$ cat config.mk
export PLATFORM = asap7
export DESIGN_NAME = fetch_stage_flat
export DESIGN_NICKNAME = d
export VERILOG_FILES = /design/src/rtl/fetch_stage_pkg.sv /design/src/rtl/fetch_stage_if.sv /design/src/rtl/fetch_buf.sv /design/src/rtl/fetch_stage.sv /design/src/flat_wrapper.sv
export SDC_FILE = /design/constraint.sdc
export NUM_CORES = 1
export LEC_CHECK = 0
export BUFFER_PORTS_ARGS = -buffer_cell BUFx2_ASAP7_75t_R
export CAP_MARGIN = 20
export CORE_UTILIZATION = 50
export CORNER = WC
export CTS_BUF_LIST = BUFx16f_ASAP7_75t_R
export CTS_CLUSTER_SIZE = 40
export DETAILED_ROUTE_END_ITERATION = 10
export PLACE_DENSITY = 0.76
export SKIP_CTS_REPAIR_TIMING = 1
export SYNTH_ARGS = -nofsm -noshare
export SYNTH_HDL_FRONTEND = slang
export SYNTH_SLANG_ARGS = --single-unit
$ cat constraint.sdc
# times in ps, capacitances in fF
create_clock -name clk -period 696 [get_ports clk]
set_input_delay 208.8 -clock clk [delete_from_list [all_inputs] [get_ports clk]]
set_output_delay 208.8 -clock clk [all_outputs]
set_load 1 [all_outputs]
$ cat src/rtl/fetch_stage_pkg.sv
// rtl/fetch_stage_pkg.sv - shared constants, state encoding and entry layout for the fetch stage
//
// Contents:
//   RESET_PC_DEFAULT : first fetch address after reset
//   NOP_WORD         : value presented on instr/pc/pc4 when the buffer is empty
//   BUF_WIDTH        : width of one buffered {pc, instr} entry
//   fetch_state_t    : request FSM encoding (IDLE=0, WAIT=1, DROP=2)
//   fetch_entry_t    : packed {pc, instr} buffer entry
//   next_pc()        : sequential successor address (wraps modulo 2^32)

package fetch_stage_pkg;

   localparam logic [31:0] RESET_PC_DEFAULT = 32'h0000_3000;
   localparam logic [31:0] NOP_WORD         = 32'h0000_0000;
   localparam int          BUF_WIDTH        = 64;

   typedef enum logic [1:0] {
      ST_IDLE = 2'd0,
      ST_WAIT = 2'd1,
      ST_DROP = 2'd2
   } fetch_state_t;

   typedef struct packed {
      logic [31:0] pc;
      logic [31:0] instr;
   } fetch_entry_t;

   function automatic logic [31:0] next_pc(input logic [31:0] a);
      return a + 32'd4;
   endfunction

endpackage

$ cat src/rtl/fetch_stage_if.sv
// rtl/fetch_stage_if.sv - instruction-memory read channel between fetch and memory
//
// Signals:
//   imem_req   : read request, held until acknowledged
//   imem_addr  : word address of the outstanding request
//   imem_ack   : read data valid this cycle
//   imem_rdata : instruction word returned with imem_ack
// Modports:
//   master : fetch side (drives req/addr)
//   slave  : memory side (drives ack/rdata)

interface fetch_stage_if;

   logic        imem_req;
   logic [31:0] imem_addr;
   logic        imem_ack;
   logic [31:0] imem_rdata;

   modport master (
      output imem_req,
      output imem_addr,
      input  imem_ack,
      input  imem_rdata
   );

   modport slave (
      input  imem_req,
      input  imem_addr,
      output imem_ack,
      output imem_rdata
   );

endinterface

$ cat src/rtl/fetch_buf.sv
// rtl/fetch_buf.sv - two-entry in-order buffer of fetched {pc, instr} entries
//
// Ports:
//   clk, reset : clock and asynchronous active-low reset
//   i_push     : write i_wdata at the tail
//   i_pop      : retire the head entry
//   i_flush    : discard all entries (wins over push and pop)
//   i_wdata    : entry to write
//   o_rdata    : head entry, taken straight from storage registers
//   o_count    : number of valid entries (0..2)

module fetch_buf
   import fetch_stage_pkg::*;
#(
   parameter int WIDTH = BUF_WIDTH
) (
   input  logic             clk,
   input  logic             reset,
   input  logic             i_push,
   input  logic             i_pop,
   input  logic             i_flush,
   input  logic [WIDTH-1:0] i_wdata,
   output logic [WIDTH-1:0] o_rdata,
   output logic [1:0]       o_count
);

   logic [WIDTH-1:0] r_mem [2];
   logic             r_rd_ptr;
   logic             r_wr_ptr;
   logic [1:0]       r_count;

   logic             w_do_push;
   logic             w_do_pop;

   // A push into a full buffer is only accepted when the head leaves in
   // the same cycle; a pop of an empty buffer is ignored.
   assign w_do_pop  = i_pop && (r_count != 2'd0);
   assign w_do_push = i_push && ((r_count != 2'd2) || w_do_pop);

   always_ff @(posedge clk or negedge reset) begin
      if (!reset) begin
         r_mem[0] <= '0;
         r_mem[1] <= '0;
         r_rd_ptr <= 1'b0;
         r_wr_ptr <= 1'b0;
         r_count  <= 2'd0;
      end else if (i_flush) begin
         r_rd_ptr <= 1'b0;
         r_wr_ptr <= 1'b0;
         r_count  <= 2'd0;
      end else begin
         if (w_do_push) begin
            r_mem[r_wr_ptr] <= i_wdata;
            r_wr_ptr        <= ~r_wr_ptr;
         end
         if (w_do_pop) begin
            r_rd_ptr <= ~r_rd_ptr;
         end
         case ({w_do_push, w_do_pop})
            2'b10:   r_count <= r_count + 2'd1;
            2'b01:   r_count <= r_count - 2'd1;
            default: r_count <= r_count;
         endcase
      end
   end

   assign o_rdata = r_mem[r_rd_ptr];
   assign o_count = r_count;

endmodule

$ cat src/rtl/fetch_stage.sv
// rtl/fetch_stage.sv - instruction fetch: PC register, memory request FSM and 2-deep buffer
//
// Ports:
//   clk         : clock
//   reset       : asynchronous active-low reset
//   imem        : instruction-memory channel (fetch_stage_if.master)
//   pc_sel, npc : redirect strobe and target from decode
//   shall       : decode stall, head entry is kept
//   instr       : head instruction word (NOP_WORD when empty)
//   pc, pc4     : head address and its successor (0 when empty)
//   instr_valid : head entry present

module fetch_stage
   import fetch_stage_pkg::*;
#(
   parameter logic [31:0] RESET_PC = RESET_PC_DEFAULT
) (
   input  logic               clk,
   input  logic               reset,
   fetch_stage_if.master      imem,
   input  logic               pc_sel,
   input  logic [31:0]        npc,
   input  logic               shall,
   output logic [31:0]        instr,
   output logic [31:0]        pc,
   output logic [31:0]        pc4,
   output logic               instr_valid
);

   fetch_state_t r_state;
   fetch_state_t w_state_nxt;
   logic [31:0]  r_pc_q;
   logic [31:0]  w_pc_nxt;
   logic [31:0]  r_imem_addr;
   logic [31:0]  w_addr_nxt;

   logic         w_push;
   logic         w_pop;
   logic         w_flush;
   logic [1:0]   w_count;
   logic [63:0]  w_head;
   fetch_entry_t w_head_entry;
   fetch_entry_t w_wr_entry;
   logic         w_valid;
   logic         w_has_room;

   assign w_valid    = (w_count != 2'd0);
   assign w_has_room = (w_count != 2'd2);

   // ------------------------------------------------------------------
   // State register
   // ------------------------------------------------------------------
   always_ff @(posedge clk or negedge reset) begin
      if (!reset) begin
         r_state     <= ST_IDLE;
         r_pc_q      <= RESET_PC;
         r_imem_addr <= 32'h0;
      end else begin
         r_state     <= w_state_nxt;
         r_pc_q      <= w_pc_nxt;
         r_imem_addr <= w_addr_nxt;
      end
   end

   // ------------------------------------------------------------------
   // Next-state and buffer control
   // ------------------------------------------------------------------
   always_comb begin
      w_state_nxt = r_state;
      w_pc_nxt    = r_pc_q;
      w_addr_nxt  = r_imem_addr;
      w_push      = 1'b0;
      // A redirect empties the buffer and suppresses the pop, whatever
      // state the request machine is in.
      w_flush     = pc_sel;
      w_pop       = w_valid && !shall && !pc_sel;

      case (r_state)
         ST_IDLE: begin
            if (pc_sel) begin
               w_pc_nxt = npc;
            end else if (w_has_room) begin
               // Only one request in flight and only with a free slot,
               // so the buffer can never overflow.
               w_addr_nxt  = r_pc_q;
               w_state_nxt = ST_WAIT;
            end
         end

         ST_WAIT: begin
            if (pc_sel) begin
               w_pc_nxt = npc;
               // Without an ack the memory still owes a word for the old
               // path; DROP swallows it while keeping the address stable.
               w_state_nxt = imem.imem_ack ? ST_IDLE : ST_DROP;
            end else if (imem.imem_ack) begin
               w_push      = 1'b1;
               w_pc_nxt    = next_pc(r_pc_q);
               w_state_nxt = ST_IDLE;
            end
         end

         ST_DROP: begin
            if (pc_sel) begin
               w_pc_nxt = npc;
            end
            if (imem.imem_ack) begin
               w_state_nxt = ST_IDLE;
            end
         end

         default: begin
            w_state_nxt = ST_IDLE;
         end
      endcase
   end

   // ------------------------------------------------------------------
   // Memory channel outputs
   // ------------------------------------------------------------------
   assign imem.imem_req  = (r_state != ST_IDLE);
   assign imem.imem_addr = r_imem_addr;

   // ------------------------------------------------------------------
   // Instruction buffer
   // ------------------------------------------------------------------
   assign w_wr_entry = '{pc: r_imem_addr, instr: imem.imem_rdata};

   fetch_buf #(
      .WIDTH (BUF_WIDTH)
   ) u_buf (
      .clk     (clk),
      .reset   (reset),
      .i_push  (w_push),
      .i_pop   (w_pop),
      .i_flush (w_flush),
      .i_wdata (w_wr_entry),
      .o_rdata (w_head),
      .o_count (w_count)
   );

   // Decode-facing outputs depend only on buffer registers, never on imem.
   assign w_head_entry = fetch_entry_t'(w_head);
   assign instr_valid  = w_valid;
   assign instr        = w_valid ? w_head_entry.instr           : NOP_WORD;
   assign pc           = w_valid ? w_head_entry.pc              : NOP_WORD;
   assign pc4          = w_valid ? next_pc(w_head_entry.pc)     : NOP_WORD;

endmodule

$ cat src/flat_wrapper.sv
// flat-port wrapper written by rule: the top's interface ports become plain ports
module fetch_stage_flat import fetch_stage_pkg::*;
#(
   parameter logic [31:0] RESET_PC = RESET_PC_DEFAULT
)
  (clk, reset, pc_sel, npc, shall, instr, pc, pc4, instr_valid, imem_imem_req, imem_imem_addr, imem_imem_ack, imem_imem_rdata);
  fetch_stage_if imem_i ();
  input  logic clk;
  input  logic reset;
  input  logic pc_sel;
  input  logic [31:0] npc;
  input  logic shall;
  output logic [31:0] instr;
  output logic [31:0] pc;
  output logic [31:0] pc4;
  output logic instr_valid;
  output wire logic [$bits(imem_i.imem_req)-1:0] imem_imem_req;
  output wire logic [$bits(imem_i.imem_addr)-1:0] imem_imem_addr;
  input wire logic [$bits(imem_i.imem_ack)-1:0] imem_imem_ack;
  input wire logic [$bits(imem_i.imem_rdata)-1:0] imem_imem_rdata;
  assign imem_imem_req = imem_i.imem_req;
  assign imem_imem_addr = imem_i.imem_addr;
  assign imem_i.imem_ack = imem_imem_ack;
  assign imem_i.imem_rdata = imem_imem_rdata;
  fetch_stage #(.RESET_PC(RESET_PC)) u_core (.clk(clk), .reset(reset), .imem(imem_i), .pc_sel(pc_sel), .npc(npc), .shall(shall), .instr(instr), .pc(pc), .pc4(pc4), .instr_valid(instr_valid));
endmodule
== Word level (Yosys, flattened, before mapping) ==
Cells that the tools add are included.

* Reductions and logical operators: 20
* Add/subtract/negate cells: 4
* Bitwise operators: 5
* Mux-type cells: 28
* Eq/ne operators: 9
* Order comparisons: 3

{| class="wikitable"
|+ Operators with widths
! cell !! count
|-
| $mux W64 || 4
|-
| $mux W32 || 6
|-
| $bwmux W128 || 1
|-
| $add A32 B3 Y32 const B || 2
|-
| $demux W64 S1 || 1
|-
| $pmux W32 S2 || 1
|-
| $mux W2 || 6
|-
| $reduce_bool A2 Y1 || 5
|-
| $mux W1 || 7
|-
| $pmux W2 S3 || 1
|-
| $reduce_and A3 Y1 || 2
|-
| $logic_and A1 B1 Y1 || 5
|-
| $eq A2 B1 Y1 const B || 2
|-
| $eq A2 B2 Y1 const B || 2
|-
| $ge A2 B2 Y1 const B || 2
|-
| $ne A2 B1 Y1 const B || 2
|-
| $ne A2 B2 Y1 const B || 2
|-
| $not A1 Y2 || 2
|-
| $pmux W2 S2 || 1
|-
| $reduce_and A2 Y1 || 2
|-
| $ne A3 B3 Y1 const B || 1
|-
| $not A1 Y1 || 3
|-
| $reduce_bool A3 Y1 || 1
|-
| $add A2 B1 Y2 const B || 1
|-
| 6 further kinds || 7
|}

* Word-level logic and storage cells: 77
* Input bits: 69
* Output and inout bits: 130
* Bits in registers: 198

== Logic depth before layout (Yosys ltp) ==
Gate-level depths: netlist (run 1).

* Depth after elaboration: 9
* Mapped depth: 8

== Hierarchy ==
From an unflattened synthesis (run 1), not the netlist that was laid out.

* Cells, all modules: 1325
* Area, all modules: 175.514 sq um

{| class="wikitable"
|+ Modules (own cells, without submodules)
! module !! times used !! area each (sq um) !! sequential area each (sq um) !! cells each
|-
| fetch_buf || 1 || 101.593 || 50.039 || 732
|-
| fetch_stage || 1 || 73.921 || 25.019 || 593
|}

== Worst setup path after synthesis (run 1) ==
No wires, ideal clock.

* Path type: reg2out
* Start: reg u_core.u_buf.r_rd_ptr
* End: out pc4[30]
* Arrival time: 494.8 ps
* Required time: 487.2 ps
* Stages on the path, launching flop included: 9
* Path slack: -7.6 ps
* Buffers on the path: 2
* Path through: DFFASRHQNx1 -> BUFx6f -> AND2x2 -> AO21x1 -> OR5x1 -> OR3x1 -> BUFx6f -> OR4x1 -> NAND2x2

* Cells in the longest elaborated chain, start to end: 6

{| class="wikitable"
|+ RTL lines
! item !! line !! source
|-
| start, declared || fetch_buf.sv:28 || <nowiki>logic r_rd_ptr;</nowiki>
|-
| start signal, assigned || fetch_buf.sv:57 || <nowiki>r_rd_ptr <= ~r_rd_ptr;</nowiki>
|-
| $not A1 Y2 (not written as such) || fetch_buf.sv:67 || <nowiki>assign o_rdata = r_mem[r_rd_ptr];</nowiki>
|-
| $mux W64 (not written as such) (3 in a row) || fetch_buf.sv:67 ||
|-
| $add A32 B3 Y32 || fetch_stage_pkg.sv:29 || <nowiki>return a + 32'd4;</nowiki>
|-
| $mux W32 || fetch_stage.sv:147 || <nowiki>assign pc4 = w_valid ? next_pc(w_head_entry.pc) : NOP_WORD;</nowiki>
|-
| end, declared || flat_wrapper.sv:15 || <nowiki>output logic [31:0] pc4;</nowiki>
|}

No other way between the ends. The select of a mux whose other input is x is not followed.

== Final worst setup path (run 1) ==
* Start: reg u_core.u_buf.r_rd_ptr
* End: out pc4[19]

The elaborated chain is that of the path after synthesis.

==> metrics list, run 1 <==
- Clock latency reported for the late side of the worst-skew pair: approximately 85 ps
- Path type of the worst setup path: flip-flop to output pin
* Switching share of total power: approximately a third
- Clock-pin slew was measured on the worst setup and hold paths at 21 ps.
- Worst Tran Pin Value: ~170 ps
* Kind of end point of the critical path: output pin
* Routability congestion estimate: 0.570
- Yosys top cell by area: DFFASRHQNx1_ASAP7_75t_R
- Top cells by area in the synthesized netlist: DFFASRHQNx1_ASAP7_75t_R, NAND2x1_ASAP7_75t_R, OA21x2_ASAP7_75t_R
- The cell that appears most often on the critical path is BUFx3_ASAP7_75t_R.
- Summing internal, switching and leakage power gives about 0.0012 W.
- DRT M2 WL: around 1.4 mm
* Required time of the worst setup path: approximately 500 ps
* Maximum buffer depth of the clock tree: 2
* Count of inserted antenna diode cells: 0
- Total clock buffers created by CTS: 17
* Die Y-Extent: 20.3 um
- Summing all multi-input logic gate instances after layout gives 77.9 sq um.
* Total congestion overflow: 0
- The die covers around 410 sq um.
- The internal portion of the total power is around 0.00076 W.
- Clock skew on the completed layout was measured at 8.43 ps.
- Cell with the biggest individual delay on the critical path: DFFASRHQNx1_ASAP7_75t_R
- The root buffer cell chosen for the clock tree is BUFx16f_ASAP7_75t_R.
- The first global-routing pass estimated approximately 5.7 mm of wire.
* Area Growth Syn to Fin: 21.5%
- Crit path buffers/inverters: 3
- Dividing total power by cell area gives a power density of approximately 5700 mW/mm^2.
- The final hold violation count is 0.
* Family with the most delay on the worst path: simple AND/OR/NAND/NOR gates
* Share of post-route cells with drive strength above 1: 38.7%
- Die X-Extent: 20.3 um
- Core outline area: roughly 330 sq um
- For this design, the sink count on the clock tree is between 150 and 200.
- The number of global-route vias before repair was around 11000.
- Maxcap violations: 0
- Routed via count: approximately 12000
- Part of the total power dissipated in sequential elements: 37.1%
- Count of nets after finishing: roughly 1700
- Drt first-iter violations: between 200 and 250
- The analysis attributes to net switching a power of just under 0.0004 W.
- Wire segments on M4 add up to between 400 and 500 um in the final route.
- In the routed layout, each cell is associated on average with a via count of 7.04.
* Detailed-route wire length: about 3.6 mm
- Counting the fill cells in the layout gives between 1500 and 2000.
* Seq/Total Area, Yosys: a little under half
- The final reports fail on setup timing.
- Worst IR drop on VDD: roughly 3.1 mV
- Setup repair after global routing missed its margin: yes
* Clock power share: 22.7%
* Worst-path cell chain: BUFx3 > OR3x1 > OR2x2 > AO221x1 > BUFx6f > OR4x1 > XOR2x2 > AND2x2 > BUFx3
- Port Buffers: 198
* Post-synth top area share: a little under half
- The flow ran to the end, but the final reports show violations.
- Counting flops and latches in the post-synthesis netlist gives between 150 and 200.
- TritonCTS built the clock tree.
- Measured against its own limit, the worst slew margin works out to roughly 47%.
* Count of pins over their slew limit: 0
- Placement-stage cell area: between 150 and 200 sq um
- At the worst endpoint, the arrival time is 624 ps.
- Static timing analysis puts the maximum clock frequency at 1200 MHz.
* Row Count: 67
- Pin count of the biggest net entering global routing: 73
- Summed over all nets, wire length on M3 after detailed routing comes to 1.67 mm.
* Part of the total power dissipated in combinational logic: about two fifths
* Yosys warnings: 1
- Detailed placer's ending HPWL: roughly 2.7 mm
* Cells after synthesis: between 1000 and 1500
- Pin placement for this block handled just under 200 I/O pins.
- Dividing the detail-routed wire length by the instance count gives roughly 2 um.
- In the final layout, flip-flops and latches occupy between 70 and 80 sq um.
- Post-layout instance area: ~200 sq um
* Highest metal layer with signal wires: M5
- Critical Path Max Stage Delay: approximately 120 ps
* Top library cells by usage in the layout, fill and taps aside: BUFx2_ASAP7_75t_R, DFFASRHQNx1_ASAP7_75t_R, TIEHIx1_ASAP7_75t_R
* Cell Area, Synth: 167 sq um
* Effective utilization at floorplan: 50.6%
- In the routed design, unresolved DRC markers number 0.
- Once routing completed, OpenROAD measured the worst setup slack at -137 ps.
- Summed over all cells, the static leakage comes to between 2000 and 2500 nW.
- The library cell used most frequently in the layout, excluding fill and tap cells, is BUFx2_ASAP7_75t_R.
- In this run the worst hold path is classified as flip-flop to flip-flop.
- Along the worst path, the maximum fanout reaches 6.
- Once detail routing completed, the nets flagged for antenna violations numbered 0.
* Initial DRT Pass Iterations: 3
- Average footprint of a synthesized cell: roughly 0.14 sq um
- The H-tree was split into 4 levels.
- Total routing usage reported by global routing: a little over a tenth
* Unique masters post-synth: 33
- Count of endpoints failing setup in the final report: 32
- Subtracting the final worst setup slack from the clock period gives between 800 and 900 ps.
* Post-route fraction of the period consumed by the critical path: 120%
- Nature of the critical path startpoint: flip-flop
-- final timing paths --
check	to	cells past startpoint	startpoint	slack, ps
min in group asynchronous	u_core.u_buf.r_mem[11]	1	reset	134
max	pc4[19]	9	u_core.u_buf.r_rd_ptr	-137
min	u_core.r_pc_q[23]	1	u_core.r_pc_q[23]	96
max reg2reg	u_core.r_pc_q[28]	6	u_core.r_pc_q[2]	150
max in group asynchronous	u_core.imem.imem_addr[1]	2	reset	370
min reg2reg	u_core.r_pc_q[23]	1	u_core.r_pc_q[23]	96
-- sequential cells by signal, summed over array words and instances (netlist names) --
| register | flops |
|---|---|
| u_core.imem.imem_addr | 32 |
| u_core.r_pc_q | 32 |
| u_core.r_state | 2 |
| u_core.u_buf.o_count | 2 |
| u_core.u_buf.r_mem | 128 |
| u_core.u_buf.r_rd_ptr | 1 |
| u_core.u_buf.r_wr_ptr | 1 |
-- cells in the mapped netlist, drive strengths merged --
library cell / count
XOR2: 9
TIEHI: 1
AO22: 13
AO32: 8
OA21: 122
AO21: 132
OA211: 45
AO221: 2
OAI22: 3
DFFASRHQN: 198
BUF: 122
INV: 108
OR3: 48
AOI22: 8
OR5: 6
AND4: 7
NOR2: 74
NAND2: 147
AOI21: 10
OR2: 19
OA31: 2
OA22: 2
OR4: 24
NOR3: 3
AND3: 12
AOI211: 2
OAI21: 11
XNOR2: 4
AND2: 86
-- layout make-up --
| class | instances | area share, % |
|---|---|---|
| Multi-Input combinational cell | 799 | 38.5 |
| Sequential cell | 198 | 37.1 |
| Timing Repair Buffer | 305 | 11.8 |
| Tie cell | 198 | 4.28 |
| Clock buffer | 17 | 2.69 |
| Inverter | 108 | 2.35 |
| Tap cell | 134 | 1.93 |
| Clock inverter | 15 | 1.36 |
-- kinds of logic after synthesis --
logic type / count (synthesis) / synth area share (%)
AND/OR/NAND/NOR: 426 / 23.0
AO/OA/AOI/OAI: 360 / 22.4
buffers and inverters: 230 / 8.29
flip-flops: 198 / 45.1
XOR/XNOR: 13 / 1.25
other: 1 / 0.0263
-- metrics by stage --
stage                     hold slack (ps)  setup TNS (ps)  cells  setup WS (ps)  utilization [%]
after CTS                            95.1           -3854   1767           -139             61.1
after global routing                  100           -3612   1774           -154             61.5
after floorplan                      86.6           -14.2   1425          -6.18                -
after detailed placement             95.3            -514   1735          -44.7             58.6
final                                95.6           -2999   1774           -137             61.5
after global placement               93.8            -396   1735          -38.0             58.6
-- metal layers --
metal / up-vias / track usage, %
M7: - / 0
M6: 0 / 0
M5: 0 / 2.47
M4: 122 / 2.96
M3: 907 / 19.6
M2: 6791 / 27.6
M1: 4661 / -
-- power groups by stage --
stage / Clock [W] / Sequential [W] / Combinational [W]
finish: 0.000261 / 0.000427 / 0.000464
floorplan: 0 / 0.000425 / 0.000345
global route: 0.000272 / 0.000432 / 0.000489
global placement: 0 / 0.000429 / 0.000453
CTS: 0.000263 / 0.000426 / 0.000459
detailed placement: 0 / 0.000430 / 0.000457
No activity file was read; power rests on OpenSTA's default activity.
==> run 2: changes to the inputs <==
Settings changed: REMOVE_ABC_BUFFERS set to 1.
==> metrics list, run 2 (synthesis gave the netlist of run 1 again) <==
- The run finished, with violations left.
- The checks that failed: setup timing.
* Vias in the first global route: between 10000 and 15000
* Sequential cell area: about 75 sq um
- For this design the ratio of total power to cell area is between 5000 and 6000 mW/mm^2.
- CP max FO: 8
- Once detailed placement completed, the half-perimeter wirelength came to 2.85 mm.
- Cells fill between 60% and 70% of the core in the end.
- Count of nets after finishing: 1699
* Number of ports placed on the die boundary: slightly below 200
- Worst Tran Pin Value: about 240 ps
* Family with the most delay on the worst path: simple AND/OR/NAND/NOR gates
* Count of unresolved DRC violations after routing: 0
- Crit path buffers/inverters: 3
* Total clock buffers created by CTS: 17
- After global routing the overflow that remains totals 0.
- Routability congestion estimate: 0.598
- Relative to the synthesized area, the layout overhead comes to 21.3%.
* Die X-Extent: ~20 um
* Routed via count: 12600
- Worst IR drop on VDD: around 2.7 mV
* Power after layout: ~0.0011 W
- TritonCTS clock tree: done
- The register with the most flip-flops in the layout has around 130 of them.
- Top library cells by usage in the layout, fill and taps aside: BUFx2_ASAP7_75t_R, DFFASRHQNx1_ASAP7_75t_R, TIEHIx1_ASAP7_75t_R
- The worst setup path is of the flip-flop to output pin kind.
- Entering global routing, the biggest net connects just over 80 pins.
- Worst Path Arrival: about 630 ps
- The floorplan step set the die height to 20.3 um.
- Final Hold Vio Count: 0
- Period minus WS final: roughly 840 ps
- Once routing completed, OpenROAD measured the worst setup slack at -148 ps.
* Most common cell on crit path: BUFx3_ASAP7_75t_R
- Kind of end point of the critical path: output pin
- Setup violations remaining at the end of the flow were counted as 28.
- Class of the worst hold path: flip-flop to flip-flop
- Counting tap cells, the placed design contains a total of 1738 instances.
* Area of the die: approximately 410 sq um
- The slowest stage of the critical path belongs to the cell DFFASRHQNx1_ASAP7_75t_R.
* Number of cells in the finished layout apart from fillers: 1777
- Before antenna repair, the detailed router went through 4 iterations.
- Input and output buffers added on the ports amount to a little under 200.
- The core region is about 330 sq um.
- After filler insertion, the fill cell instance count of the layout stands at ~1800.
- Setup repair after global routing missed its margin: yes
* Maximum buffer depth of the clock tree: 2
- In this run the core area contains 67 standard-cell rows.
- For the final database, setup skew stands at approximately 8.9 ps.
- For this run, the slowest stage of the critical path takes 119 ps.
- The H-tree generated during clock tree synthesis spans 4 levels.
* Cell depth of the worst min-delay path: 1
- Post-route fraction of the period consumed by the critical path: 121%
- Mean number of vias per cell: 7.06
- Across all hold checks on the routed design, the worst slack comes to around 94 ps.
* Clock latency reported for the late side of the worst-skew pair: 87 ps
- Wire length of the first global-routing pass: between 5 and 6 mm
* Worst-path cell chain: BUFx3 > OR3x1 > OR2x2 > AO221x2 > BUFx6f > OR4x1 > XOR2x2 > AND2x2 > BUFx3
* Clock Pin Slew Worst Setup and Hold Paths: about 22 ps
- Per-cell routed wire length: roughly 2.2 um
- The repair_antennas step left the layout with diodes totalling 0.
* Top reg by flops: u_core.u_buf.r_mem
- Share of post-route cells with drive strength above 1: approximately 39%
- Count of pins over their slew limit: 0
- The worst pin sits at a relative slew slack of around 26%.
* Required time of the worst setup path: 487 ps
- In this run the static leakage power is around 2300 nW.
* Post-layout instance area: 202 sq um
- Leaving out fill and tap cells, the most frequent cell in the layout is BUFx2_ASAP7_75t_R.
- For this configuration, the core starts out at a cell density of around half.
* Path length in cells of the critical path: 9
- Worst Reg2Reg Path Length in Cells: 7
* Antenna-violating nets left: 0
- Number of sinks on the clock net: 198
* Maxcap violations: 0
* Placement-stage cell area: 193 sq um
- Detailed-route wire length: around 3.8 mm
* Buffer type at the clock tree root: BUFx16f_ASAP7_75t_R
* Nature of the critical path startpoint: flip-flop
* Max frequency: between 1000 and 1500 MHz
- In this run, the number of DRC markers left after iteration 0 of detailed routing was roughly 340.
- Summing all multi-input logic gate instances after layout gives just under 80 sq um.
- For this run, the total global-route usage over all layers was measured as between 10% and 20%.
==> run 2: cell count changes in the layout (fill, tap and decap cells not counted), moves of 3 or more <==
cell	delta
CKINVDCx6p67_ASAP7_75t_R	-4
BUFx12f_ASAP7_75t_R	+3
BUFx6f_ASAP7_75t_R	+4
BUFx2_ASAP7_75t_R	+4
BUFx3_ASAP7_75t_R	-6
==> run 2: cell type report <==
type,count,area share [%]
Tap cell,134,1.93
Clock buffer,17,2.70
Timing Repair Buffer,308,12.2
Clock inverter,15,0.851
Multi-Input combinational cell,799,38.5
Tie cell,198,4.28
Sequential cell,198,37.1
Inverter,108,2.37
==> run 2: worst register-to-register path, stage delays in order, from the launching register on <==
cell                     delay [ps]
DFFASRHQNx1_ASAP7_75t_R         118
INVx1_ASAP7_75t_R                59
AND3x1_ASAP7_75t_R               66
NAND2x1_ASAP7_75t_R              38
OR3x1_ASAP7_75t_R                63
BUFx6f_ASAP7_75t_R               59
NAND2x1_ASAP7_75t_R              74
OA21x2_ASAP7_75t_R               38
==> run 2: path summary, 6_finish.rpt <==
path	start	endpoint	slack, ps
worst max-delay path	u_core.u_buf.r_rd_ptr	pc4[19]	-148
worst min-delay path	u_core.r_pc_q[11]	u_core.r_pc_q[11]	94
worst max register to register	u_core.r_state[0]	u_core.u_buf.r_mem[55]	144
worst min register to register	u_core.r_pc_q[11]	u_core.r_pc_q[11]	94
max in group asynchronous	reset	u_core.u_buf.r_mem[113]	334
min in group asynchronous	reset	u_core.u_buf.r_mem[82]	131
==> run 2: where the power goes <==
group	internal [W]	switching (W)
Combinational	0.000250	0.000211
Sequential	0.000362	0.0000631
Clock	0.000139	0.000110
Total	0.000752	0.000383
==> run 2: layer usage <==
layer  wire length, um  track usage [%]
M7                   2                0
M6                   0                0
M2                1360             27.0
M4                 485             2.84
M3                1890             22.3
M5                  87             2.04
==> run 2: through the flow <==
step,TNS (ps),setup WS [ps]
floorplan,-81356,-820
global placement,-633,-51.5
detailed placement,-752,-55.4
CTS,-3825,-156
global route,-3643,-160
finish,-3262,-148
==> run 3: changes to the inputs <==
Settings changed: BUFFER_PORTS_ARGS -buffer_cell BUFx2_ASAP7_75t_R to not set, DONT_BUFFER_PORTS set to 1, PLACE_DENSITY 0.76 to 0.7.
==> metrics list, run 3 (synthesis gave the netlist of run 1 again) <==
* Crit path buffers/inverters: 2
- The tree is rooted in a BUFx16f_ASAP7_75t_R.
- The initialized floorplan defines 67 standard-cell rows.
- The final reports fail on slew limit, setup timing.
- The first global-routing pass estimated around 5.6 mm of wire.
* Worst Reg2Reg Path Length in Cells: 7
- Vias in the first global route: ~10000
- Headroom to the max-slew limit came out at -20.7%.
* Number of sinks on the clock net: 198
- The final hold violation count came to 0.
- Number of cells in the finished layout apart from fillers: about 1600
- After global routing the overflow that remains totals 0.
* Terminating pin of the worst hold path: u_core.r_pc_q[8]
* Largest register FFs: around 130
- Count of inserted antenna diode cells: 0
- Placement-stage cell area: 178 sq um
- Pin count of the biggest net entering global routing: roughly 200
- Count of nets after finishing: roughly 1500
- Leakage power: 1910 nW
- The design draws about 0.0011 W.
* Port Buffers: 0
* Endpoint of the worst register-to-register path: u_core.u_buf.r_mem[28]
* Number of inserted filler cells in the final layout: around 1800
- Nature of the critical path startpoint: flip-flop
- TritonCTS built the clock tree.
- In this design, the stage delay of the slowest critical-path cell is 92 ps.
* Detailed placer's ending HPWL: 2.67 mm
- Summing all non-filler instances in the final layout gives an area of 186 sq um.
* Count of endpoints failing setup in the final report: 24
- M3 wire len: 1.74 mm
- Leaving out fill and tap cells, the most frequent cells in the layout are DFFASRHQNx1_ASAP7_75t_R, TIEHIx1_ASAP7_75t_R, NAND2x1_ASAP7_75t_R.
- Area Growth Syn to Fin: 11.7%
- Total clock buffers created by CTS: 17
* Worst Path Arrival: approximately 600 ps
- Along the worst path, the maximum fanout reaches 17.
- The worst setup path is of the flip-flop to output pin kind.
- Counting instances, the worst hold path has a depth of 1.
- In the final layout, the multi-input gates occupy 78.1 sq um.
- Share of post-route cells with drive strength above 1: a little under a third
* Routed via count: between 10000 and 15000
- Mean number of vias per cell: 7.39
- Detailed-route wire length: roughly 3.7 mm
- Between clock sinks in the finished design, the worst skew comes to ~8 ps.
* Highest metal layer with signal wires: M6
- Worst hold slack across all endpoints: roughly 92 ps
* Total routing usage reported by global routing: 10.7%
* Count of unresolved DRC violations after routing: 0
- Inst Count DP: roughly 1500
- Worst Tran Pin Value: approximately 390 ps
- The critical path goes through BUFx6f > OR3x1 > OR2x2 > AO221x2 > BUFx6f > OR4x1 > XOR2x2 > AND2x4.
- In this run the power density over the cells is 5930 mW/mm^2.
- At the later pin of the worst-skew pair, clock insertion delay measures 86 ps.
* Max frequency: about 1300 MHz
- From bottom edge to top edge, the die measures between 20 and 25 um.
- Hold Startpoint: u_core.r_pc_q[8]
* Effective utilization at floorplan: roughly half
- Dividing the detail-routed wire length by the instance count gives 2.33 um.
- Post-route fraction of the period consumed by the critical path: 115%
- Maxcap violations: 0
- In this run the standard cell core region covers around 330 sq um.
- M4 routed wirelength: about 470 um
* Sequential cell area: approximately 75 sq um
* Number of ports placed on the die boundary: between 150 and 200
* Required time of the worst setup path: between 400 and 500 ps
- In the final routing, the length of wire on M2 measures around 1.3 mm.
- The pre-antenna-repair detailed-routing pass consisted of 4 iterations.
- Among cell families on the critical path, the largest total delay comes from simple AND/OR/NAND/NOR gates.
- Antenna-violating nets left: 0
- In this run the number of H-tree levels came out at 4.
* Reg-to-reg critical path startpoint: u_core.r_state[0]
- The cell that appears most often on the critical path is BUFx6f_ASAP7_75t_R.
- Clock-pin slew was measured on the worst setup and hold paths at between 20 and 25 ps.
* Worst IR drop on VDD: ~2.8 mV
* Count of pins over their slew limit: 71
* Drt first-iter violations: 283
- Kind of end point of the critical path: output pin
* Outcome: complete, but fails checks
- Routability congestion estimate: 0.577
- Setup repair after global routing could not meet its margin everywhere.
- The min-delay analysis places its worst path in the category flip-flop to flip-flop.
* Area of the die: between 400 and 500 sq um
- Period minus WS final: 798 ps
* Cell with the biggest individual delay on the critical path: DFFASRHQNx1_ASAP7_75t_R
- Worst Setup Slack, final: -102 ps
- Measured along the x axis, the die boundary spans roughly 20 um.
- Setup slack on the worst reg-to-reg path comes out at between 100 and 150 ps.
- Maximum buffer depth of the clock tree: 2
- u_core.u_buf.r_mem holds more flip-flops than any other register.
-- run 3: changes by cell type in the layout (fill, tap and decap cells not counted), sizes merged --
| cell | previous run | this run |
|---|---|---|
| BUF | 325 | 119 |
| INV | 121 | 122 |
| CKINVDC | 2 | 1 |
-- run 3: power by group --
group | internal, W | leakage [nW] | switching (W)
sequential | 0.000363 | 498 | 0.0000645
combinational | 0.000226 | 1270 | 0.000192
clock | 0.000141 | 146 | 0.000115
total | 0.000729 | 1910 | 0.000371
-- run 3: worst max-delay path by stage --
stage / start / endpoint / slack [ps] / cells after the start
after floorplan: u_core.u_buf.r_rd_ptr / pc4[24] / -820 / 6
after global placement: u_core.u_buf.r_rd_ptr / pc4[30] / -23 / 8
after detailed placement: u_core.u_buf.r_rd_ptr / pc4[30] / -27 / 8
after CTS: u_core.u_buf.r_rd_ptr / pc4[30] / -124 / 8
after global routing: u_core.u_buf.r_rd_ptr / pc4[31] / -115 / 8
final: u_core.u_buf.r_rd_ptr / pc4[19] / -102 / 8
-- run 3: per-layer routing --
layer  track usage, %  vias to the layer above
M1                  -                     4256
M2               25.2                     6492
M3               20.7                      740
M4               4.52                      120
M5               2.20                        2
M6                  0                        0
M7                  0                        -
-- run 3: cell type report --
type	count	share of cell area, %
Clock inverter	15	0.917
Tap cell	134	2.10
Sequential cell	198	40.3
Multi-Input combinational cell	799	42.0
Clock buffer	17	2.93
Timing Repair Buffer	102	4.54
Tie cell	198	4.65
Inverter	108	2.57
-- run 3: per-stage QoR --
stage / TNS, ps / setup WS, ps / util, %
final: -1899 / -102 / 56.5
after global routing: -2263 / -115 / 56.5
after CTS: -2354 / -124 / 56.3
after detailed placement: -168 / -27.5 / 54.1
after global placement: -105 / -22.8 / 54.1
after floorplan: -81356 / -820 / -
